This design was run with a modified .lib file in place of the original IHP SG13G2 PDK's. Gate delays, capacitances and power were changed (see the excerpt below), so these are not the results of the original IHP SG13G2. The PDK's .lef, .gds and wire RC files are unchanged.

## src/rtl/traffic_pkg.sv

```systemverilog
// Shared state codes, light codes and light decode for the intersection controller.
package traffic_pkg;

  localparam logic [2:0] MG  = 3'd0;
  localparam logic [2:0] MY  = 3'd1;
  localparam logic [2:0] AR1 = 3'd2;
  localparam logic [2:0] SG  = 3'd3;
  localparam logic [2:0] SY  = 3'd4;
  localparam logic [2:0] AR2 = 3'd5;

  localparam logic [2:0] L_GREEN  = 3'b100;
  localparam logic [2:0] L_YELLOW = 3'b010;
  localparam logic [2:0] L_RED    = 3'b001;

  typedef enum logic [2:0] {
    ST_MG  = MG,
    ST_MY  = MY,
    ST_AR1 = AR1,
    ST_SG  = SG,
    ST_SY  = SY,
    ST_AR2 = AR2
  } state_t;

  // Returns {main, side}; anything that is not a known state shows all red.
  function automatic logic [5:0] light_decode(input logic [2:0] s);
    case (s)
      MG:      return {L_GREEN,  L_RED};
      MY:      return {L_YELLOW, L_RED};
      SG:      return {L_RED,    L_GREEN};
      SY:      return {L_RED,    L_YELLOW};
      default: return {L_RED,    L_RED};
    endcase
  endfunction

endpackage

```

## src/rtl/tl_timer.sv

```systemverilog
// Saturating down-counter used as the phase timer; done while the count sits at zero.
module tl_timer #(
  parameter int unsigned     TW      = 4,
  parameter logic [TW-1:0]   RST_VAL = '0
) (
  input  logic          clk,
  input  logic          rst,
  input  logic          load,
  input  logic [TW-1:0] load_val,
  output logic          done
);

  logic [TW-1:0] cnt_q, cnt_d;

  always_comb begin
    cnt_d = cnt_q;
    if (load) begin
      cnt_d = load_val;
    end else if (cnt_q != '0) begin
      cnt_d = cnt_q - TW'(1);
    end
  end

  always_ff @(posedge clk) begin
    if (rst) begin
      cnt_q <= RST_VAL;
    end else begin
      cnt_q <= cnt_d;
    end
  end

  assign done = (cnt_q == '0);

endmodule

```

## src/rtl/traffic_light_ctrl.sv

```systemverilog
// Main/side road intersection sequencer: Moore FSM with one shared phase timer.
// State | meaning
// MG    | main green, side red (rest state, min-green enforced)
// MY    | main yellow
// AR1   | all red before side service (held during emergency)
// SG    | side green (fixed length, cut short by emergency)
// SY    | side yellow
// AR2   | all red before returning to main (held during emergency)
module traffic_light_ctrl
  import traffic_pkg::*;
#(
  parameter int unsigned T_MIN_GREEN  = 4,
  parameter int unsigned T_YELLOW     = 2,
  parameter int unsigned T_ALLRED     = 1,
  parameter int unsigned T_SIDE_GREEN = 3,
  parameter int unsigned TW           = 4
) (
  input  logic       clk,
  input  logic       rst,
  input  logic       car_side,
  input  logic       emerg,
  output logic [2:0] main_light,
  output logic [2:0] side_light,
  output logic [2:0] state
);

  state_t        state_q, state_d;
  logic          tmr_load;
  logic [TW-1:0] tmr_load_val;
  logic          tmr_done;

  // Timer preload for a phase of duration D is D-1 so done rises on its last cycle.
  function automatic logic [TW-1:0] load_for(input state_t s);
    case (s)
      ST_MG:        return TW'(T_MIN_GREEN - 1);
      ST_MY, ST_SY: return TW'(T_YELLOW - 1);
      ST_SG:        return TW'(T_SIDE_GREEN - 1);
      default:      return TW'(T_ALLRED - 1);
    endcase
  endfunction

  tl_timer #(
    .TW      (TW),
    .RST_VAL (TW'(T_MIN_GREEN - 1))
  ) u_timer (
    .clk      (clk),
    .rst      (rst),
    .load     (tmr_load),
    .load_val (tmr_load_val),
    .done     (tmr_done)
  );

  always_comb begin
    state_d = state_q;
    case (state_q)
      ST_MG: begin
        if (emerg || (tmr_done && car_side)) state_d = ST_MY;
      end
      ST_MY: begin
        if (tmr_done) state_d = ST_AR1;
      end
      ST_AR1: begin
        if (tmr_done && !emerg) state_d = ST_SG;
      end
      ST_SG: begin
        if (emerg || tmr_done) state_d = ST_SY;
      end
      ST_SY: begin
        if (tmr_done) state_d = ST_AR2;
      end
      ST_AR2: begin
        if (tmr_done && !emerg) state_d = ST_MG;
      end
      default: state_d = ST_AR2;
    endcase
  end

  // Every phase change restarts the timer; staying in a phase lets it run down and saturate.
  always_comb begin
    tmr_load     = (state_d != state_q);
    tmr_load_val = load_for(state_d);
  end

  always_ff @(posedge clk) begin
    if (rst) begin
      state_q <= ST_MG;
    end else begin
      state_q <= state_d;
    end
  end

  always_comb begin
    {main_light, side_light} = light_decode(state_q);
  end

  assign state = state_q;

endmodule
```

## config.mk

```make
export PLATFORM = ihp-sg13g2
export DESIGN_NAME = traffic_light_ctrl
export DESIGN_NICKNAME = d
export VERILOG_FILES = /design/src/rtl/traffic_pkg.sv /design/src/rtl/tl_timer.sv /design/src/rtl/traffic_light_ctrl.sv
export SDC_FILE = /design/constraint.sdc
export NUM_CORES = 1
export LEC_CHECK = 0
export ABC_AREA = 1
export BUFFER_PORTS_ARGS = -buffer_cell sg13g2_buf_2
export CAP_MARGIN = 20
export CORE_AREA = 18 18 81 84
export CTS_CLUSTER_SIZE = 7
export DETAILED_ROUTE_END_ITERATION = 12
export DIE_AREA = 0 0 99 102
export LIB_FILES = /design/modified/sg13g2_stdcell_typ_1p20V_25C.lib
export PLACE_DENSITY = 0.42
export REMOVE_ABC_BUFFERS = 1
export SYNTH_ARGS = -nofsm -noshare
export SYNTH_HDL_FRONTEND = slang
export SYNTH_SLANG_ARGS = --single-unit
export TNS_END_PERCENT = 30
```

## constraint.sdc

```tcl
create_clock -name clk -period 1.6 [get_ports clk]
set_input_delay 0.16 -clock clk [delete_from_list [all_inputs] [get_ports clk]]
set_output_delay 0.16 -clock clk [all_outputs]
set_load 0.01 [all_outputs]
```

## ihp-sg13g2_excerpts/config.mk

```make
# Some lines of ihp-sg13g2/config.mk
# The design's config.mk overrides what is set with ?=.
export DONT_USE_CELLS += \
sg13g2_lgcp_1 \
sg13g2_sighold \
sg13g2_slgcp_1 \
sg13g2_dfrbp_2
export IO_PLACER_V ?= Metal2
export IO_PLACER_H ?= Metal3
export CORE_MARGIN ?= 17.5
export PLACE_DENSITY ?= 0.65
export MIN_ROUTING_LAYER    ?= Metal2
export MAX_ROUTING_LAYER    ?= Metal5
```

## ihp-sg13g2_excerpts/tech.lef

```lef
# Some lines of ihp-sg13g2/lef/sg13g2_tech.lef
LAYER Metal2
  TYPE ROUTING ;
  DIRECTION VERTICAL ;
  PITCH 0.48 ;
  WIDTH 0.20 ;
END Metal2
LAYER Metal3
  TYPE ROUTING ;
  DIRECTION HORIZONTAL ;
  PITCH 0.42 ;
  WIDTH 0.20 ;
END Metal3
LAYER Metal4
  TYPE ROUTING ;
  DIRECTION VERTICAL ;
  PITCH 0.48 ;
  WIDTH 0.20 ;
END Metal4
LAYER Metal5
  TYPE ROUTING ;
  DIRECTION HORIZONTAL ;
  PITCH 0.42 ;
  WIDTH 0.20 ;
END Metal5
# Some lines of ihp-sg13g2/lef/sg13g2_stdcell.lef
SITE CoreSite
  CLASS CORE ;
  SIZE 0.48 BY 3.78 ;
END CoreSite
```

## ihp-sg13g2_excerpts/setRC.tcl

```tcl
# Some lines of ihp-sg13g2/setRC.tcl
# kohm/um and pF/um, for estimates until the routed wires are extracted.
set_layer_rc -layer Metal2 -resistance 2.53519E-03 -capacitance 1.69121E-04
set_layer_rc -layer Metal3 -resistance 1.54329E-03 -capacitance 1.82832E-04
set_layer_rc -layer Metal4 -resistance 6.31424E-04 -capacitance 1.66454E-04
set_layer_rc -layer Metal5 -resistance 6.84051E-04 -capacitance 8.57431E-05
set_wire_rc -signal -resistance 2.07259E-03 -capacitance 1.73072E-04
set_wire_rc -clock -resistance 2.48603E-03 -capacitance 1.44812E-04
```

## ihp-sg13g2_excerpts/modified/cells.lib

```liberty
/* modified .lib: these are not the original PDK's values */
/* An excerpt, not the whole library; the values are the modified ones that the flow read. It holds,
   for a selection of cell families, the type with the most total area after synthesis (run 1). It
   also covers part of the worst setup path after layout (run 1). Delay tables are given for some
   arcs of that path, cut to the rows and columns near its slews and loads. The other tables are
   samples, cut to their first index points. Everything else is left out. */
/* /design/modified/sg13g2_stdcell_typ_1p20V_25C.lib (modified) */
library (sg13g2_stdcell_typ_1p20V_25C) {
  delay_model : table_lookup;
  capacitive_load_unit (1,pf);
  leakage_power_unit : "1pW";
  time_unit : "1ns";
  voltage_unit : "1V";
  nom_voltage : 1.2;
  power_lut_template (POWER_7x7ds1) {
    variable_1 : input_transition_time;
    variable_2 : total_output_net_capacitance;
  }
  lu_table_template (TIMING_DELAY_7x7ds1) {
    variable_1 : input_net_transition;
    variable_2 : total_output_net_capacitance;
  }
  power_lut_template (passive_POWER_7x1ds1) {
    variable_1 : input_transition_time;
  }
  cell (sg13g2_a21oi_1) {
    area : 9.072;
    cell_leakage_power : 123.635;
    pin (Y) {
      direction : "output";
      function : "!((A1*A2)+B1)";
      max_capacitance : 0.3;
      timing () {
        related_pin : "A1";
        timing_sense : negative_unate;
        timing_type : combinational;
        cell_rise (TIMING_DELAY_7x7ds1) {
          index_1 ("0.0186, 0.0966");
          index_2 ("0.001, 0.0234");
          values ( \
            "0.0741181, 0.282351", \
            "0.114784, 0.333636" \
          );
        }
      }
    }
    pin (A1) {
      direction : "input";
      capacitance : 0.00385782;
    }
    pin (A2) {
      direction : "input";
      capacitance : 0.00390335;
    }
    pin (B1) {
      direction : "input";
      capacitance : 0.00368421;
    }
  }
  cell (sg13g2_buf_4) {
    area : 14.5152;
    cell_leakage_power : 330.607;
    pin (X) {
      direction : "output";
      function : "A";
      max_capacitance : 1.2;
    }
    pin (A) {
      direction : "input";
      capacitance : 0.00522003;
    }
  }
  cell (sg13g2_buf_8) {
    area : 23.5872;
    pin (X) {
      direction : "output";
      function : "A";
      max_capacitance : 2.4;
      timing () {
        related_pin : "A";
        timing_sense : positive_unate;
        timing_type : combinational;
        cell_fall (TIMING_DELAY_7x7ds1) {
          index_1 ("0.0186, 0.0966, 0.174");
          index_2 ("0.001, 0.1872");
          values ( \
            "0.0813226, 0.165873", \
            "0.129255, 0.215367", \
            "0.161169, 0.250072" \
          );
        }
      }
    }
    pin (A) {
      direction : "input";
      capacitance : 0.0120777;
    }
  }
  cell (sg13g2_dfrbpq_1) {
    area : 48.9888;
    cell_leakage_power : 576.883;
    pin (Q) {
      direction : "output";
      function : "IQ";
      max_capacitance : 0.3;
    }
    pin (CLK) {
      direction : "input";
      capacitance : 0.00285277;
      internal_power () {
        rise_power (passive_POWER_7x1ds1) {
          index_1 ("0.0186, 0.0966");
          values ( \
            "0.0177853, 0.0171634" \
          );
        }
      }
    }
    pin (D) {
      direction : "input";
      capacitance : 0.00146221;
    }
    pin (RESET_B) {
      direction : "input";
      capacitance : 0.00523926;
    }
    ff (IQ,IQN) {
      clear : "RESET_B'";
      clocked_on : "CLK";
      next_state : "D";
    }
  }
  cell (sg13g2_dfrbpq_2) {
    area : 50.8032;
    pin (Q) {
      direction : "output";
      function : "IQ";
      max_capacitance : 0.6;
      timing () {
        related_pin : "CLK";
        timing_sense : non_unate;
        timing_type : rising_edge;
        cell_fall (TIMING_DELAY_7x7ds1) {
          index_1 ("0.0186, 0.0966");
          index_2 ("0.001, 0.0468, 0.078");
          values ( \
            "0.266874, 0.36667, 0.422765", \
            "0.326997, 0.426678, 0.482834" \
          );
        }
      }
    }
    pin (CLK) {
      direction : "input";
      capacitance : 0.00286243;
    }
    pin (D) {
      direction : "input";
      capacitance : 0.00146598;
    }
    pin (RESET_B) {
      direction : "input";
      capacitance : 0.00528464;
    }
    ff (IQ,IQN) {
      clear : "RESET_B'";
      clocked_on : "CLK";
      next_state : "D";
    }
  }
  cell (sg13g2_inv_1) {
    area : 5.4432;
    cell_leakage_power : 73.0837;
    pin (Y) {
      direction : "output";
      function : "!(A)";
      max_capacitance : 0.3;
      internal_power () {
        related_pin : "A";
        rise_power (POWER_7x7ds1) {
          index_1 ("0.0186, 0.0966");
          index_2 ("0.001, 0.0234, 0.039");
          values ( \
            "0.00220164, 0.00283117, 0.00282251", \
            "0.00220098, 0.00248073, 0.00259189" \
          );
        }
      }
    }
    pin (A) {
      direction : "input";
      capacitance : 0.00367034;
    }
  }
  cell (sg13g2_inv_2) {
    area : 7.2576;
    pin (Y) {
      direction : "output";
      function : "!(A)";
      max_capacitance : 0.6;
      timing () {
        related_pin : "A";
        timing_sense : negative_unate;
        timing_type : combinational;
        cell_rise (TIMING_DELAY_7x7ds1) {
          index_1 ("0.0186, 0.0966");
          index_2 ("0.001, 0.0468, 0.078");
          values ( \
            "0.0228887, 0.107907, 0.163263", \
            "0.0430893, 0.162196, 0.219772" \
          );
        }
      }
    }
    pin (A) {
      direction : "input";
      capacitance : 0.00726385;
    }
  }
  cell (sg13g2_nand2_1) {
    area : 7.2576;
    cell_leakage_power : 120.243;
    pin (Y) {
      direction : "output";
      function : "!(A*B)";
      max_capacitance : 0.3;
      internal_power () {
        related_pin : "B";
        rise_power (POWER_7x7ds1) {
          index_1 ("0.0186, 0.0966");
          index_2 ("0.001, 0.0234, 0.039");
          values ( \
            "0.00266623, 0.00286789, 0.00283415", \
            "0.00245771, 0.00268182, 0.00268893" \
          );
        }
      }
    }
    pin (A) {
      direction : "input";
      capacitance : 0.00343426;
    }
    pin (B) {
      direction : "input";
      capacitance : 0.00354396;
    }
  }
  cell (sg13g2_nand3_1) {
    area : 9.072;
    pin (Y) {
      direction : "output";
      function : "!(A*B*C)";
      max_capacitance : 0.3;
      timing () {
        related_pin : "C";
        timing_sense : negative_unate;
        timing_type : combinational;
        cell_fall (TIMING_DELAY_7x7ds1) {
          index_1 ("0.0186, 0.0966");
          index_2 ("0.001, 0.0234");
          values ( \
            "0.0622947, 0.209839", \
            "0.0903533, 0.243902" \
          );
        }
      }
    }
    pin (A) {
      direction : "input";
      capacitance : 0.00342693;
    }
    pin (B) {
      direction : "input";
      capacitance : 0.00358129;
    }
    pin (C) {
      direction : "input";
      capacitance : 0.00354521;
    }
  }
  cell (sg13g2_nor2_2) {
    area : 10.8864;
    cell_leakage_power : 159.227;
    pin (Y) {
      direction : "output";
      function : "!(A+B)";
      max_capacitance : 0.3;
    }
    pin (A) {
      direction : "input";
      capacitance : 0.00731218;
    }
    pin (B) {
      direction : "input";
      capacitance : 0.00706144;
    }
  }
  cell (sg13g2_nor4_1) {
    area : 10.8864;
    pin (Y) {
      direction : "output";
      function : "!(A+B+C+D)";
      max_capacitance : 0.3;
      timing () {
        related_pin : "D";
        timing_sense : negative_unate;
        timing_type : combinational;
        cell_rise (TIMING_DELAY_7x7ds1) {
          index_1 ("0.0966, 0.174, 0.3294, 0.6408");
          index_2 ("0.001, 0.0234, 0.039");
          values ( \
            "0.127335, 0.486993, 0.732065", \
            "0.1526, 0.523038, 0.767903", \
            "0.189165, 0.599742, 0.846158", \
            "0.242032, 0.736507, 1.00123" \
          );
        }
      }
    }
    pin (A) {
      direction : "input";
      capacitance : 0.0037633;
    }
    pin (B) {
      direction : "input";
      capacitance : 0.00378378;
    }
    pin (C) {
      direction : "input";
      capacitance : 0.00374514;
    }
    pin (D) {
      direction : "input";
      capacitance : 0.00356906;
    }
  }
  cell (sg13g2_o21ai_1) {
    area : 9.072;
    cell_leakage_power : 164.632;
    pin (Y) {
      direction : "output";
      function : "!((A1+A2)*B1)";
      max_capacitance : 0.3;
      timing () {
        related_pin : "A1";
        timing_sense : negative_unate;
        timing_type : combinational;
        cell_rise (TIMING_DELAY_7x7ds1) {
          index_1 ("0.0186, 0.0966");
          index_2 ("0.001, 0.0234, 0.039");
          values ( \
            "0.0969202, 0.324259, 0.479927", \
            "0.138255, 0.371246, 0.527324" \
          );
        }
      }
    }
    pin (A1) {
      direction : "input";
      capacitance : 0.00472017;
    }
    pin (A2) {
      direction : "input";
      capacitance : 0.00467684;
    }
    pin (B1) {
      direction : "input";
      capacitance : 0.00449348;
    }
  }
  cell (sg13g2_tiehi) {
    area : 7.2576;
    cell_leakage_power : 53.4208;
    pin (L_HI) {
      direction : "output";
      function : "1";
    }
  }
  cell (sg13g2_xnor2_1) {
    area : 14.5152;
    cell_leakage_power : 247.354;
    pin (Y) {
      direction : "output";
      function : "!(A^B)";
      max_capacitance : 0.3;
      timing () {
        related_pin : "A";
        timing_sense : non_unate;
        timing_type : combinational;
        cell_rise (TIMING_DELAY_7x7ds1) {
          index_1 ("0.0186, 0.0966");
          index_2 ("0.001, 0.0234");
          values ( \
            "0.0505884, 0.173366", \
            "0.0762022, 0.203282" \
          );
        }
      }
    }
    pin (A) {
      direction : "input";
      capacitance : 0.00758942;
    }
    pin (B) {
      direction : "input";
      capacitance : 0.00686922;
    }
  }
}
```

Results with the modified .lib:
=== Word-level counts from Yosys, hierarchy flattened ===
Index checks and enable logic that the tools add are counted.

* Bits in registers: 7
* Output and inout bits: 9
* Bits of input ports: 4

* Multiplexer cells: 11
* Eq/ne operators: 9
* $add $sub $neg: 1
* Reductions and logical operators: 11

{| class="wikitable"
|+ Operator list
! cell !! number
|-
| case mux 6 bit (4 select lines) || 1
|-
| 2-to-1 mux 3 bit || 6
|-
| case mux 3 bit (6 select lines) || 1
|-
| equality test 3 x 2 -> 1 bit (second input constant) || 3
|-
| equality test 3 bit (second input constant) || 3
|-
| 2-to-1 mux 4 bit || 2
|-
| equality test 3 x 1 -> 1 bit (second input constant) || 2
|-
| logical NOT 3 bit || 2
|-
| case mux 2 bit (3 select lines) || 1
|-
| logical NOT 4 bit || 1
|-
| nonzero test 4 bit || 1
|-
| subtractor 4 x 1 -> 4 bit (second input constant) || 1
|-
| != test 3 bit || 1
|-
| logical AND 1 bit || 2
|-
| logical OR 1 bit || 2
|-
| nonzero test 2 bit || 1
|-
| OR reduction 2 bit || 1
|-
| logical NOT 1 bit || 1
|}

=== Depth between registers and ports, before layout ===
Gate-level depths: netlist (run 1).

* Depth in word-level cells: 9
* Depth in mapped cells: 14
* Depth with buffers taken out: 13

=== Hierarchy ===
From an unflattened synthesis (run 1), not the netlist that was laid out.

* Cells, all modules: 100
* Area, all modules: 1108.6 um^2

{| class="wikitable"
|+ By module, submodules not included
! module !! area each (um^2) !! seq. area each (um^2) !! instances !! cells an instance
|-
| traffic_light_ctrl || 680.4 || 147.0 || 1 || 67
|-
| tl_timer || 428.2 || 196.0 || 1 || 33
|}

=== Least setup slack after synthesis (run 1) ===
Ideal clock, no wire load.

* Path type: register to register
* From: register state_q[0] (netlist: state[0])
* To: register u_timer.cnt_q[1]
* Setup slack: -87 ps
* Stages on the path, launching flop included: 12
* Library setup time: 196 ps
* Arrival time: 1491 ps
* Buffers on the path: 0
* Cells stage by stage: dfrbpq_1 nand3_1 inv_1 nand3_1 nand3_1 nand2_1 inv_1 nand3_1 nand2_1 nand2_1 nand2_1 nand2_1

* Word-level cells in the longest chain between the ends: 6

{| class="wikitable"
|+ RTL lines
! item !! line !! RTL
|-
| start: declaration || traffic_light_ctrl.sv:27 || <nowiki>state_t state_q, state_d;</nowiki>
|-
| start signal: assignment || traffic_light_ctrl.sv:88 || <nowiki>state_q <= state_d;</nowiki>
|-
| equality test 3 bit, or another cell as far along || traffic_light_ctrl.sv:55 || <nowiki>case (state_q)</nowiki>
|-
| case mux 3 bit (6 select lines) || traffic_light_ctrl.sv:55 ||
|-
| equality test 3 x 1 -> 1 bit / equality test 3 bit (equally long branches) || traffic_light_ctrl.sv:34 || <nowiki>case (s)</nowiki>
|-
| OR reduction 2 bit || traffic_light_ctrl.sv:34 ||
|-
| case mux 2 bit (3 select lines) || traffic_light_ctrl.sv:34 ||
|-
| 2-to-1 mux 4 bit || tl_timer.sv:17 || <nowiki>if (load) begin</nowiki>
|-
| end signal: assignment || tl_timer.sv:28 || <nowiki>cnt_q <= cnt_d;</nowiki>
|-
| end: declaration || tl_timer.sv:13 || <nowiki>logic [TW-1:0] cnt_q, cnt_d;</nowiki>
|}

Several ways; a longest one is shown, not always the timed one.
A chain may end at the register's enable or synchronous reset.

=== Worst setup path after layout (run 1) ===
* From: register u_timer.cnt_q[0]
* To: register u_timer.cnt_q[3]

* Word-level cells in the longest chain between the ends: 7

{| class="wikitable"
|+ RTL lines
! item !! line !! RTL
|-
| logical NOT 4 bit || tl_timer.sv:32 || <nowiki>assign done = (cnt_q == '0);</nowiki>
|-
| logical AND 1 bit || traffic_light_ctrl.sv:57 || <nowiki>if (emerg || (tmr_done && car_side)) state_d = ST_MY;</nowiki>
|-
| logical OR 1 bit || traffic_light_ctrl.sv:57 ||
|-
| 2-to-1 mux 3 bit || traffic_light_ctrl.sv:57 ||
|-
| case mux 3 bit (6 select lines) || traffic_light_ctrl.sv:55 ||
|-
| != test 3 bit || traffic_light_ctrl.sv:80 || <nowiki>tmr_load = (state_d != state_q);</nowiki>
|-
| 2-to-1 mux 4 bit / nonzero test 2 bit (equally long branches) || -- ||
|}

Several ways; a longest one is shown, not always the timed one. The select of a mux whose other input is x is not followed.

=== The excerpt's cells in the synthesized netlist (run 1) ===
{| class="wikitable"
|+ Instances and area
! library cell !! number !! area of all instances (um^2)
|-
| dfrbpq_1 || 7 || 342.9
|-
| nand2_1 || 22 || 159.7
|-
| nand3_1 || 14 || 127.0
|-
| inv_1 || 17 || 92.5
|-
| inv_2 || 5 || 36.3
|-
| nor2_2 || 3 || 32.7
|-
| o21ai_1 || 2 || 18.1
|-
| buf_4 || 1 || 14.5
|-
| xnor2_1 || 1 || 14.5
|-
| nor4_1 || 1 || 10.9
|-
| a21oi_1 || 1 || 9.1
|-
| tiehi || 1 || 7.3
|-
| types not in the excerpt (6) || 19 || 181.4
|-
| all cells || 94 || 1046.9
|}

=== Cell delays on the worst setup path of the routed design (run 1) ===
Loads are pin plus wire capacitance. Wire resistance can move a delay away from a plain table lookup.

* Path type: register to register
* Clock arrival at the launching flip-flop: 0.2139 ns

{| class="wikitable"
|+ Arc by arc
! library cell !! arc !! transitions !! input wire delay (ns) !! input slew (ns) !! fanout !! output load (pF) !! cell delay (ns) !! output arrival (ns)
|-
| dfrbpq_2 || CLK to Q || rise to fall || 0.0000 || 0.0676 || 2 || 0.0122 || 0.3290 || 0.5429
|-
| nor2_2 || A to Y || fall to rise || 0.0001 || 0.0512 || 2 || 0.0086 || 0.0968 || 0.6398
|-
| nand3_1 || A to Y || rise to fall || 0.0001 || 0.0750 || 1 || 0.0123 || 0.1473 || 0.7872
|-
| buf_8 || A to X || fall to fall || 0.0001 || 0.1374 || 6 || 0.0376 || 0.1632 || 0.9504
|-
| nand3_1 || C to Y || fall to rise || 0.0004 || 0.0424 || 3 || 0.0140 || 0.0876 || 1.0384
|-
| nand2_1 || B to Y || rise to fall || 0.0002 || 0.0837 || 1 || 0.0092 || 0.1019 || 1.1405
|-
| inv_2 || A to Y || fall to rise || 0.0001 || 0.0737 || 5 || 0.0264 || 0.0977 || 1.2383
|-
| nand2_2 || B to Y || rise to fall || 0.0001 || 0.0880 || 3 || 0.0170 || 0.1019 || 1.3402
|-
| nand2_2 || A to Y || fall to rise || 0.0001 || 0.0863 || 1 || 0.0046 || 0.0474 || 1.3877
|-
| nand3_1 || C to Y || rise to fall || 0.0000 || 0.0359 || 4 || 0.0212 || 0.2027 || 1.5905
|-
| nor4_1 || D to Y || fall to rise || 0.0004 || 0.2124 || 1 || 0.0023 || 0.1840 || 1.7750
|}

* Arrival time: 1.7750 ns
* Required time: 1.5603 ns
* Setup slack: -0.2147 ns

Results with the modified .lib:
==> results of run 1 <==
-- worst max path at each step --
stage / end / slack (ps) / cells past startpoint
floorplan: u_timer.cnt_q[1] / -190 / 12
detailed placement: u_timer.cnt_q[3] / -200 / 9
global route: u_timer.cnt_q[3] / -350 / 10
finish: u_timer.cnt_q[3] / -210 / 10
CTS: u_timer.cnt_q[3] / -210 / 10
global placement: u_timer.cnt_q[3] / -200 / 9
-- sequential cells by signal, indices dropped and copies added, names as in the netlist --
name and flops:
state 3, u_timer.cnt_q 4
-- through the flow --
| step | hold slack [ps] | util [%] | power (mW) | instance area, sq um | std cells |
|---|---|---|---|---|---|
| 2_1_floorplan | 251 | - | 0.662 | 1080 | 99 |
| 6_report | 150 | 38.8 | 0.946 | 1550 | 156 |
| 3_3_place_gp | 381 | 37.2 | 0.825 | 1490 | 151 |
| 3_5_place_dp | 384 | 37.2 | 0.825 | 1490 | 151 |
| 4_1_cts | 143 | 38.3 | 0.943 | 1530 | 155 |
| 5_1_grt | 135 | 38.8 | 0.996 | 1550 | 156 |
-- worst register-to-register path: cells and delay by family (launching register included) --
kind | cells | stage delay [ps]
and+or+nand+nor | 8 | 970
DFF | 1 | 330
buffers and inverters | 2 | 260
-- cells in the final DEF, fill, tap and decap left out, types with 2 or more instances in the layout --
cell	synthesis	layout
nand4_1	3	3
nand2b_1	2	2
buf_1	0	40
tiehi	1	7
inv_2	5	5
nor2_1	4	3
nand3_1	14	14
inv_1	17	17
buf_2	0	16
o21ai_1	2	2
nand2_1	22	22
dfrbpq_2	0	6
nor2_2	3	4
nor3_1	3	3
nand2_2	6	6
-- layout make-up --
type                       count  area (sq um)
fill                         284          2450
multi-input combinational     63           562
tie                            7          50.8
timing repair buffer          53           425
inverter                      22           129
sequential                     7           354
clock buffer                   4          34.5
-- cells by family (layout without fill, tap and decap cells) --
| kind of cell | count (synthesis) | count (layout) | share of synthesized area [%] |
|---|---|---|---|
| simple gates | 59 | 59 | 48.9 |
| buf+inv | 23 | 79 | 13.7 |
| flops | 7 | 7 | 32.8 |
| compound gates | 3 | 3 | 2.60 |
| other cells | 1 | 7 | 0.693 |
| xor+xnor | 1 | 1 | 1.39 |
-- timing repair --
item / CTS / global route
gates resized for setup: 3 / 5
hold buffers: 0 / 0
endpoints found under the setup margin: 5 / 7
pin swaps: 0 / 3
endpoints found under the hold margin: 0 / 0
setup buffers: 0 / 1
-- power groups by stage --
stage / sequential [mW] / clock [mW] / combinational, mW
after floorplan: 0.473 / 0 / 0.189
after global placement: 0.464 / 0 / 0.361
after detailed placement: 0.464 / 0 / 0.361
after CTS: 0.458 / 0.121 / 0.364
after global routing: 0.467 / 0.127 / 0.401
final: 0.467 / 0.116 / 0.364
-- routing by layer --
| layer | wire (um) | GRT usage (%) | vias to the layer above |
|---|---|---|---|
| Metal5 | 0 | 0 | - |
| Metal4 | 43 | 0 | 0 |
| Metal3 | 952 | 4.79 | 10 |
| Metal2 | 1290 | 9.07 | 305 |
| Metal1 | - | - | 411 |
==> summary.txt, run 1 <==
Worst hold path
  – Hold Path Depth: 2
  – HP Class: input pin to flip-flop
  – Worst hold endpoint: u_timer.cnt_q[2]
  – Worst Hold Launch: rst

Worst setup path
  – Critical path type: flip-flop to flip-flop
  – Cell Chain, Critical Path: nor2_2 > nand3_1 > buf_8 > nand3_1 > nand2_1 > inv_2 > nand2_2 > nand2_2 > nand3_1 > nor4_1
  – Critical Path AT: 1780 ps
  – Delay-heaviest family, CP: simple AND/OR/NAND/NOR gates
  – Buf/Inv on CP: 2
  – Worst EP required: ~1600 ps
  – Reg2reg path depth: 10
  – CP max-delay cell: dfrbpq_2
  – Crit path from: u_timer.cnt_q[0]
  – R2R Setup Slk: -210 ps
  – CP max stage delay: 330 ps
  – RR Startpoint: u_timer.cnt_q[0]
  – CP Capture Type: flip-flop
  – CP max FO: 6
  – Most used cell, CP: nand3_1
  – R2r endpoint: u_timer.cnt_q[3]
  – Startpoint types: flip-flop

Floorplanning
  – Die height: a little over 100 um
  – Rows: 17
  – Chip width: 99 um
  – Core footprint: 0.00401 sq mm
  – Initial Utilization: around a quarter
  – Die Footprint: roughly 0.01 sq mm
  – Tap cells: 0
  – I/O pin count: 13

Detailed routing
  – Routed vias/inst: 4.65
  – Initial drt markers: 29
  – Avg WL per Cell: 14.6 um
  – Detailed Route WL: 2.29 mm
  – Routed vias: 726
  – TritonRoute pass-1 iters: 4
  – ANT nets after route: 0
  – DRC viols: 0

Yosys
  – Sequential area share after synthesis: 32.8%
  – Netlist cell types: 18
  – Top-area cell type share of the netlist area: 32.8%
  – Synth cell count leaders: 22 x nand2_1, 17 x inv_1, 14 x nand3_1
  – FF+latch count, synth: 7
  – Synth warnings: 1
  – Synth top area cells: dfrbpq_1 33%, nand2_1 15%, nand3_1 12%
  – Area leader, netlist: dfrbpq_1
  – Syn avg cell area: 11.1 sq um
  – Main flop type after synthesis: dfrbpq_1
  – Count leader, synth: nand2_1
  – Syn Inst Count: 94
  – Synth Cell Area: 0.00105 sq mm

Finish
  – Ratio of cells with drive above 1 in the final layout: 25.0%
  – Fin nets: 161
  – # diodes: 0
  – Area Overhead vs Synth: 48.5%

Placed design
  – Post-placement setup slack: -196 ps
  – GP Congestion: about 0.44
  – # port buffers: 12
  – Hpwl dp: 1.94 mm

Power and ir drop
  – Power density over cell area: 608 mW/mm^2
  – Lkg Pwr: around 150 nW
  – Reg power frac: 49.3%
  – Switch share: between 20% and 30%
  – Combinational Power Share: 38.4%
  – Sw power: approximately 0.24 mW
  – Pint: 0.703 mW
  – Worst VDD drop: 4.71 mV
  – Power share of the clock group: 12.2%

Clock tree
  – Worst-Skew Late Latency: 210 ps
  – Clock Path Buffers: 2
  – Root Buffer Master: buf_2
  – Total clock buffers created by CTS: 3
  – H-tree Lvls: 1
  – CTS Sinks: 7
  – Clock transition at path regs: 70 ps
  – CTS tree: done

Outcome
  – Failing checks: setup timing
  – Outcome: complete, but fails checks

Timing
  – Clock Skew: 5.28 ps
  – Final period util: 113%
  – Slew @ Worst Pin: around 210 ps
  – Finish-stage setup viols: 5
  – Max-fanout violation count: 0
  – Crit path time final: 1810 ps
  – Max-slew headroom: 91.5%
  – RSZ-0062 raised after global routing: true
  – Fin. max-slew vios: 0
  – Hold Vio Cnt, Final: 0
  – PnR worst setup slack: -215 ps
  – Max Clk Rate: about 550 MHz
  – Post-route setup TNS: -770 ps

Global routing
  – Number of global-route vias before repair: about 680
  – First-pass GRT wire length: 3.73 mm
  – Largest net degree at the start of global routing: 7
  – Tot GR Track Use: 3.36%
  – Antenna violations before repair: 0
  – Remaining Overflow, GRT: 0

Flow run
  – Max Cap Violations: 0
No activity file was read; power rests on OpenSTA's default activity.
==> run 2: changes to the inputs <==
--- a/config.mk
+++ b/config.mk
@@ -8,12 +8,15 @@
 export ABC_AREA = 1
 export BUFFER_PORTS_ARGS = -buffer_cell sg13g2_buf_2
 export CAP_MARGIN = 20
+export CELL_PAD_IN_SITES_DETAIL_PLACEMENT = 0
+export CELL_PAD_IN_SITES_GLOBAL_PLACEMENT = 1
 export CORE_AREA = 18 18 81 84
+export CTS_BUF_LIST = sg13g2_buf_16
 export CTS_CLUSTER_SIZE = 7
 export DETAILED_ROUTE_END_ITERATION = 12
 export DIE_AREA = 0 0 99 102
 export LIB_FILES = /design/modified/sg13g2_stdcell_typ_1p20V_25C.lib
-export PLACE_DENSITY = 0.42
+export PLACE_DENSITY = 0.55
 export REMOVE_ABC_BUFFERS = 1
 export SYNTH_ARGS = -nofsm -noshare
 export SYNTH_HDL_FRONTEND = slang
Results with the modified .lib:
==> summary.txt, run 2 (synthesized netlist as in run 1, its figures left out) <==
Timing
  – Slew @ Worst Pin: 310 ps (+96.3 ps)
  – PnR worst setup slack: -337 ps (-123 ps)
  – Finish-stage setup viols: 5 (unchanged)
  – Max Clk Rate: 516 MHz (-6.3%)
  – Crit path time final: 1940 ps (+123 ps)
  – RSZ-0062 raised after global routing: true
  – Max-fanout violation count: 0 (unchanged)
  – Fin. max-slew vios: 0 (unchanged)
  – Post-route setup TNS: -1250 ps (-476 ps)
  – Clock Skew: 0.113 ps (-5.17 ps)
  – Hold Vio Cnt, Final: 0 (unchanged)
  – Final period util: 121% (+7.7 points)
  – Hold_ws: 240 ps (+90.5 ps)
  – Max-slew headroom: 87.7% (-3.8 points)

Floorplanning
  – Die height: 102 um (unchanged)
  – Die Footprint: 0.0101 sq mm (unchanged)
  – I/O pin count: 13 (unchanged)
  – Rows: 17 (unchanged)
  – Core footprint: 0.00401 sq mm (unchanged)
  – Initial Utilization: 26.1% (unchanged)
  – Tap cells: 0 (unchanged)
  – Chip width: 99 um (unchanged)

Clock tree
  – Clock Path Buffers: 2 (unchanged)
  – CTS tree: done
  – Worst-Skew Late Latency: 160 ps (-50 ps)
  – Clock transition at path regs: 30 ps (-40 ps)
  – Total clock buffers created by CTS: 3 (unchanged)
  – Root Buffer Master: buf_16
  – CTS Sinks: 7 (unchanged)
  – H-tree Lvls: 1 (unchanged)

Worst hold path
  – Worst hold endpoint: u_timer.cnt_q[3]
  – HP Class: input pin to flip-flop
  – Hold Path Depth: 2 (unchanged)
  – Worst Hold Launch: rst

Detailed routing
  – DRC viols: 0 (unchanged)
  – Routed vias: 748 (+3.0%)
  – Detailed Route WL: 2.57 mm (+12%)
  – TritonRoute pass-1 iters: 4 (unchanged)
  – Avg WL per Cell: 15.9 um (+8.9%)
  – Routed vias/inst: 4.65 (-0.17%)
  – Initial drt markers: 38 (+31%)
  – ANT nets after route: 0 (unchanged)

Finish
  – Final core occ: 43.3% (+4.6 points)
  – # diodes: 0 (unchanged)
  – Most common cell after layout, fill and taps aside: buf_1
  – Sequential Area: 348 sq um (-1.5%)
  – Ratio of cells with drive above 1 in the final layout: 29.2% (+4.2 points)
  – Largest register by flop count: u_timer.cnt_q
  – Multi-input gate area: 597 sq um (+6.1%)
  – Fin nets: 166 (+3.1%)
  – Max reg flops: 4 (unchanged)
  – Most frequent cells in the layout: 41 x buf_1, 17 x inv_1, 16 x nand2_1, 16 x buf_2, 14 x nand3_1
  – Area Overhead vs Synth: 66.0%
  – Fillers: 276 (-2.8%)

Global routing
  – Routing usage on Metal4: 0% (unchanged)
  – Largest net degree at the start of global routing: 7 (unchanged)
  – Number of global-route vias before repair: 718 (+5.7%)
  – First-pass GRT wire length: 3.91 mm (+4.8%)
  – Antenna violations before repair: 0 (unchanged)
  – Global routing's busiest layer: Metal2
  – Tot GR Track Use: 3.50% (+0.15 points)
  – Remaining Overflow, GRT: 0 (unchanged)
  – Routing usage on Metal2: 9.59% (+0.52 points)
  – Global routing usage on Metal3: 4.91% (+0.11 points)

Worst setup path
  – R2r endpoint: u_timer.cnt_q[1]
  – Worst EP required: 1570 ps (about the same)
  – Critical Path AT: 1910 ps (+130 ps)
  – Reg2reg path depth: 14 (+4)
  – CP Capture Type: flip-flop
  – R2R Setup Slk: -340 ps (-120 ps)
  – Critical path type: flip-flop to flip-flop
  – Startpoint types: flip-flop
  – RR Startpoint: u_timer.cnt_q[0]
  – CP max FO: 6 (unchanged)

Power and ir drop
  – Worst VDD drop: 6.28 mV (+33%)
  – Lkg Pwr: 142 nW (-4.6%)
  – Power density over cell area: 816 mW/mm^2 (+34%)

Outcome
  – Failing checks: setup timing
  – Outcome: complete, but fails checks

Flow run
  – Max Cap Violations: 0 (unchanged)

Placed design
  – Hpwl dp: 1.97 mm (+1.4%)
  – GP Congestion: 0.436 (unchanged)
  – # port buffers: 12 (unchanged)
run 2: cell count changes in the layout (fill, tap and decap cells not counted), moves of 3 or more:
cell,before,now
buf_16,0,3
dfrbpq_1,1,4
dfrbpq_2,6,3
nand2_1,22,16
nand2_2,6,12
run 2: through the flow:
stage / cell area, sq um / power [mW] / cells / setup slack, ps
after CTS: 1660 / 1.35 / 156 / -211
after global routing: 1740 / 1.47 / 161 / -420
after floorplan: 1080 / 0.662 / 99 / -191
final: 1740 / 1.42 / 161 / -337
after global placement: 1470 / 0.815 / 148 / -295
after detailed placement: 1470 / 0.813 / 148 / -278
run 2: cell type report:
class / instances / area share, %
Clock inverter: 1 / 0.313
Multi-Input combinational cell: 63 / 34.3
Inverter: 22 / 7.72
Clock buffer: 3 / 7.83
Sequential cell: 7 / 20.0
Timing Repair Buffer: 58 / 26.8
Tie cell: 7 / 2.92
run 2: timing repair:
| action | CTS | global route |
|---|---|---|
| pin swaps | 5 | 8 |
| hold buffers | 0 | 0 |
| setup buffers | 4 | 5 |
| resized for setup | 4 | 11 |
| gates cloned | 0 | 0 |
| endpoints found under the setup margin | 4 | 6 |
run 2: worst max path at each step:
stage / cells past startpoint / endpoint / from / slack [ps]
6_report: 14 / u_timer.cnt_q[1] / u_timer.cnt_q[0] / -340
4_1_cts: 13 / u_timer.cnt_q[1] / u_timer.cnt_q[1] / -210
2_1_floorplan: 12 / u_timer.cnt_q[1] / u_timer.cnt_q[0] / -190
5_1_grt: 14 / u_timer.cnt_q[1] / u_timer.cnt_q[0] / -420
3_5_place_dp: 9 / u_timer.cnt_q[3] / state[0] / -280
3_3_place_gp: 9 / u_timer.cnt_q[3] / state[0] / -300
run 2: worst max-delay path, cell delays in order, from the launching register on:
cell      delay [ps]
dfrbpq_2         300
nor2_2           120
nand3_1          170
buf_8            170
nand2_2           40
nand2_2           60
nor2_2           170
nand2_2          140
nand2_2           50
nand3_1          160
buf_2            190
nand2_2           50
nand2_2           50
nand2_2           40
nand2_2           40
run 2: power by group:
group	switching (mW)	internal, mW	total (mW)
clock network	0.0862	0.430	0.517
registers	0.0167	0.453	0.470
logic	0.213	0.219	0.432
run 2: layer usage:
layer / wire, um / up-vias
Metal2: 1560 / 307
Metal1: - / 427
Metal3: 953 / 14
Metal5: 0 / -
Metal4: 56 / 0
==> run 3: changes to the inputs <==
--- a/config.mk
+++ b/config.mk
@@ -8,7 +8,7 @@
 export ABC_AREA = 1
 export BUFFER_PORTS_ARGS = -buffer_cell sg13g2_buf_2
 export CAP_MARGIN = 20
-export CELL_PAD_IN_SITES_DETAIL_PLACEMENT = 0
+export CELL_PAD_IN_SITES_DETAIL_PLACEMENT = 1
 export CELL_PAD_IN_SITES_GLOBAL_PLACEMENT = 1
 export CORE_AREA = 18 18 81 84
 export CTS_BUF_LIST = sg13g2_buf_16
Results with the modified .lib:
==> summary.txt, run 3 (synthesized netlist as in run 1, its figures left out) <==
Floorplanning
  – I/O pin count: 13 (unchanged)
  – Initial Utilization: 26.1% (unchanged)
  – Chip width: 99 um (unchanged)
  – Die height: 102 um (unchanged)
  – Core footprint: 0.00401 sq mm (unchanged)
  – Rows: 17 (unchanged)
  – Tap cells: 0 (unchanged)
  – Die Footprint: 0.0101 sq mm (unchanged)

Power and ir drop
  – Worst VDD drop: 4.39 mV (-30%)
  – Lkg Pwr: 127 nW (-10%)
  – Power density over cell area: 816 mW/mm^2 (about the same)
  – Pwr Total: 1.40 mW (-1.3%)

Clock tree
  – H-tree Lvls: 1 (unchanged)
  – CTS tree: done
  – Clock Path Buffers: 2 (unchanged)
  – Root Buffer Master: buf_16
  – Clock transition at path regs: 30 ps (about the same)
  – CTS Sinks: 7 (unchanged)
  – Total clock buffers created by CTS: 3 (unchanged)
  – Hold-fix buffers, CTS: 0 (unchanged)
  – Worst-Skew Late Latency: 160 ps (about the same)

Outcome
  – Outcome: complete, but fails checks
  – Failing checks: setup timing

Worst setup path
  – CP max stage delay: 310 ps (about the same)
  – CP max FO: 6 (unchanged)
  – CP max-delay cell: dfrbpq_2
  – Delay-heaviest family, CP: simple AND/OR/NAND/NOR gates
  – Buf/Inv on CP: 3 (+1)
  – Most used cell, CP: nand2_1
  – Cell Chain, Critical Path: nor2_2 > nand3_1 > buf_8 > nand3_1 > nand2_1 > inv_2 > nand2_2 > nand2_2 > nand3_1 > buf_4 > nand2_1 > nand2_1 > nand2_1 > nand2_1
  – Critical Path AT: 1860 ps (-50 ps)
  – Startpoint types: flip-flop
  – Worst EP required: 1570 ps (about the same)
  – CP Capture Type: flip-flop
  – Critical path type: flip-flop to flip-flop

Timing
  – Crit path time final: 1890 ps (-48.1 ps)
  – Max-slew headroom: 88.6% (+0.92 points)
  – Final period util: 118% (-3.0 points)
  – Clock Skew: 1.09 ps (+0.976 ps)
  – Max Clk Rate: 529 MHz (+2.5%)
  – Max-fanout violation count: 0 (unchanged)
  – Fin. max-slew vios: 0 (unchanged)
  – PnR worst setup slack: -289 ps (+48.1 ps)
  – Slew @ Worst Pin: 287 ps (-22.9 ps)
  – Hold Vio Cnt, Final: 0 (unchanged)
  – RSZ-0062 raised after global routing: true
  – Finish-stage setup viols: 6 (+1)

Global routing
  – Number of global-route vias before repair: 797 (+11%)
  – Tot GR Track Use: 4.17% (+0.67 points)
  – Largest net degree at the start of global routing: 7 (unchanged)
  – Remaining Overflow, GRT: 0 (unchanged)
  – Antenna violations before repair: 0 (unchanged)
  – First-pass GRT wire length: 4.67 mm (+19%)

Detailed routing
  – Routed vias/inst: 4.76 (+2.5%)
  – Initial drt markers: 36 (-5.3%)
  – Detailed Route WL: 2.78 mm (+8.4%)
  – DRC viols: 0 (unchanged)
  – Routed vias: 762 (+1.9%)
  – TritonRoute pass-1 iters: 4 (unchanged)
  – ANT nets after route: 0 (unchanged)
  – Avg WL per Cell: 17.4 um (+9.1%)

Finish
  – Final Instance Area: 0.00172 sq mm (-1.3%)
  – Max reg flops: 4 (unchanged)
  – Most common cell after layout, fill and taps aside: buf_1
  – # diodes: 0 (unchanged)
  – Most frequent cells in the layout: 40 x buf_1, 22 x nand2_1, 18 x inv_1
  – Ratio of cells with drive above 1 in the final layout: 25.6% (-3.6 points)
  – Fin nets: 165 (-0.60%)
  – Fillers: 332 (+20%)
  – Sequential Area: 348 sq um (unchanged)
  – Largest register by flop count: u_timer.cnt_q
  – Multi-input gate area: 579 sq um (-3.0%)
  – Area Overhead vs Synth: 64.0%

Placed design
  – Hpwl dp: 2.23 mm (+14%)
  – # port buffers: 12 (unchanged)
  – DP Area: 0.00147 sq mm (unchanged)
  – GP Congestion: 0.436 (unchanged)

Worst hold path
  – HP Class: input pin to flip-flop

Flow run
  – Max Cap Violations: 0 (unchanged)
run 3: final timing paths:
| check | slack, ps | end | cells after the start | from |
|---|---|---|---|---|
| hold / removal | 220 | u_timer.cnt_q[2] | 2 | rst |
| hold reg to reg | 620 | u_timer.cnt_q[3] | 3 | u_timer.cnt_q[3] |
| setup reg to reg | -290 | u_timer.cnt_q[1] | 14 | u_timer.cnt_q[0] |
| setup / recovery | -290 | u_timer.cnt_q[1] | 14 | u_timer.cnt_q[0] |
run 3: worst register-to-register path, stage by stage (launching register included):
cell,delay (ps)
dfrbpq_2,310
nor2_2,130
nand3_1,160
buf_8,170
nand3_1,90
nand2_1,100
inv_2,100
nand2_2,110
nand2_2,50
nand3_1,110
buf_4,150
nand2_1,40
nand2_1,60
nand2_1,50
nand2_1,50
run 3: power breakdown:
group | internal (mW) | switching [mW]
clock network | 0.430 | 0.0860
registers | 0.453 | 0.0193
logic | 0.211 | 0.200
total | 1.09 | 0.305
run 3: layout make-up:
cell class / count / area share, %
Multi-Input combinational cell: 63 / 33.7
Sequential cell: 7 / 20.3
Clock buffer: 3 / 7.93
Tie cell: 7 / 2.96
Inverter: 22 / 7.72
Clock inverter: 1 / 0.317
Timing Repair Buffer: 57 / 27.1
run 3: repair_timing:
| item | 4_1_cts | 5_1_grt |
|---|---|---|
| setup endpoints to repair | 7 | 7 |
| pin swaps | 6 | 5 |
| setup buffers | 4 | 4 |
| gates cloned | 0 | 0 |
| endpoints found under the hold margin | 0 | 0 |
| resized for setup | 5 | 4 |
run 3: per-layer routing:
metal | routed length, um | vias to the layer above | track usage [%]
Metal5 | 0 | - | 0
Metal3 | 1110 | 10 | 5.83
Metal4 | 33 | 0 | 0
Metal2 | 1640 | 331 | 11.4
Metal1 | - | 421 | -
run 3: per-stage QoR:
step / setup TNS, ps / hold WS [ps] / setup slack [ps] / instances / util, %
floorplan: -684 / 251 / -191 / 99 / -
global placement: -768 / 375 / -295 / 148 / 36.7
detailed placement: -1020 / 386 / -303 / 148 / 36.7
CTS: -1010 / 216 / -253 / 156 / 41.4
global route: -1930 / 236 / -426 / 160 / 42.8
finish: -1060 / 222 / -289 / 160 / 42.8
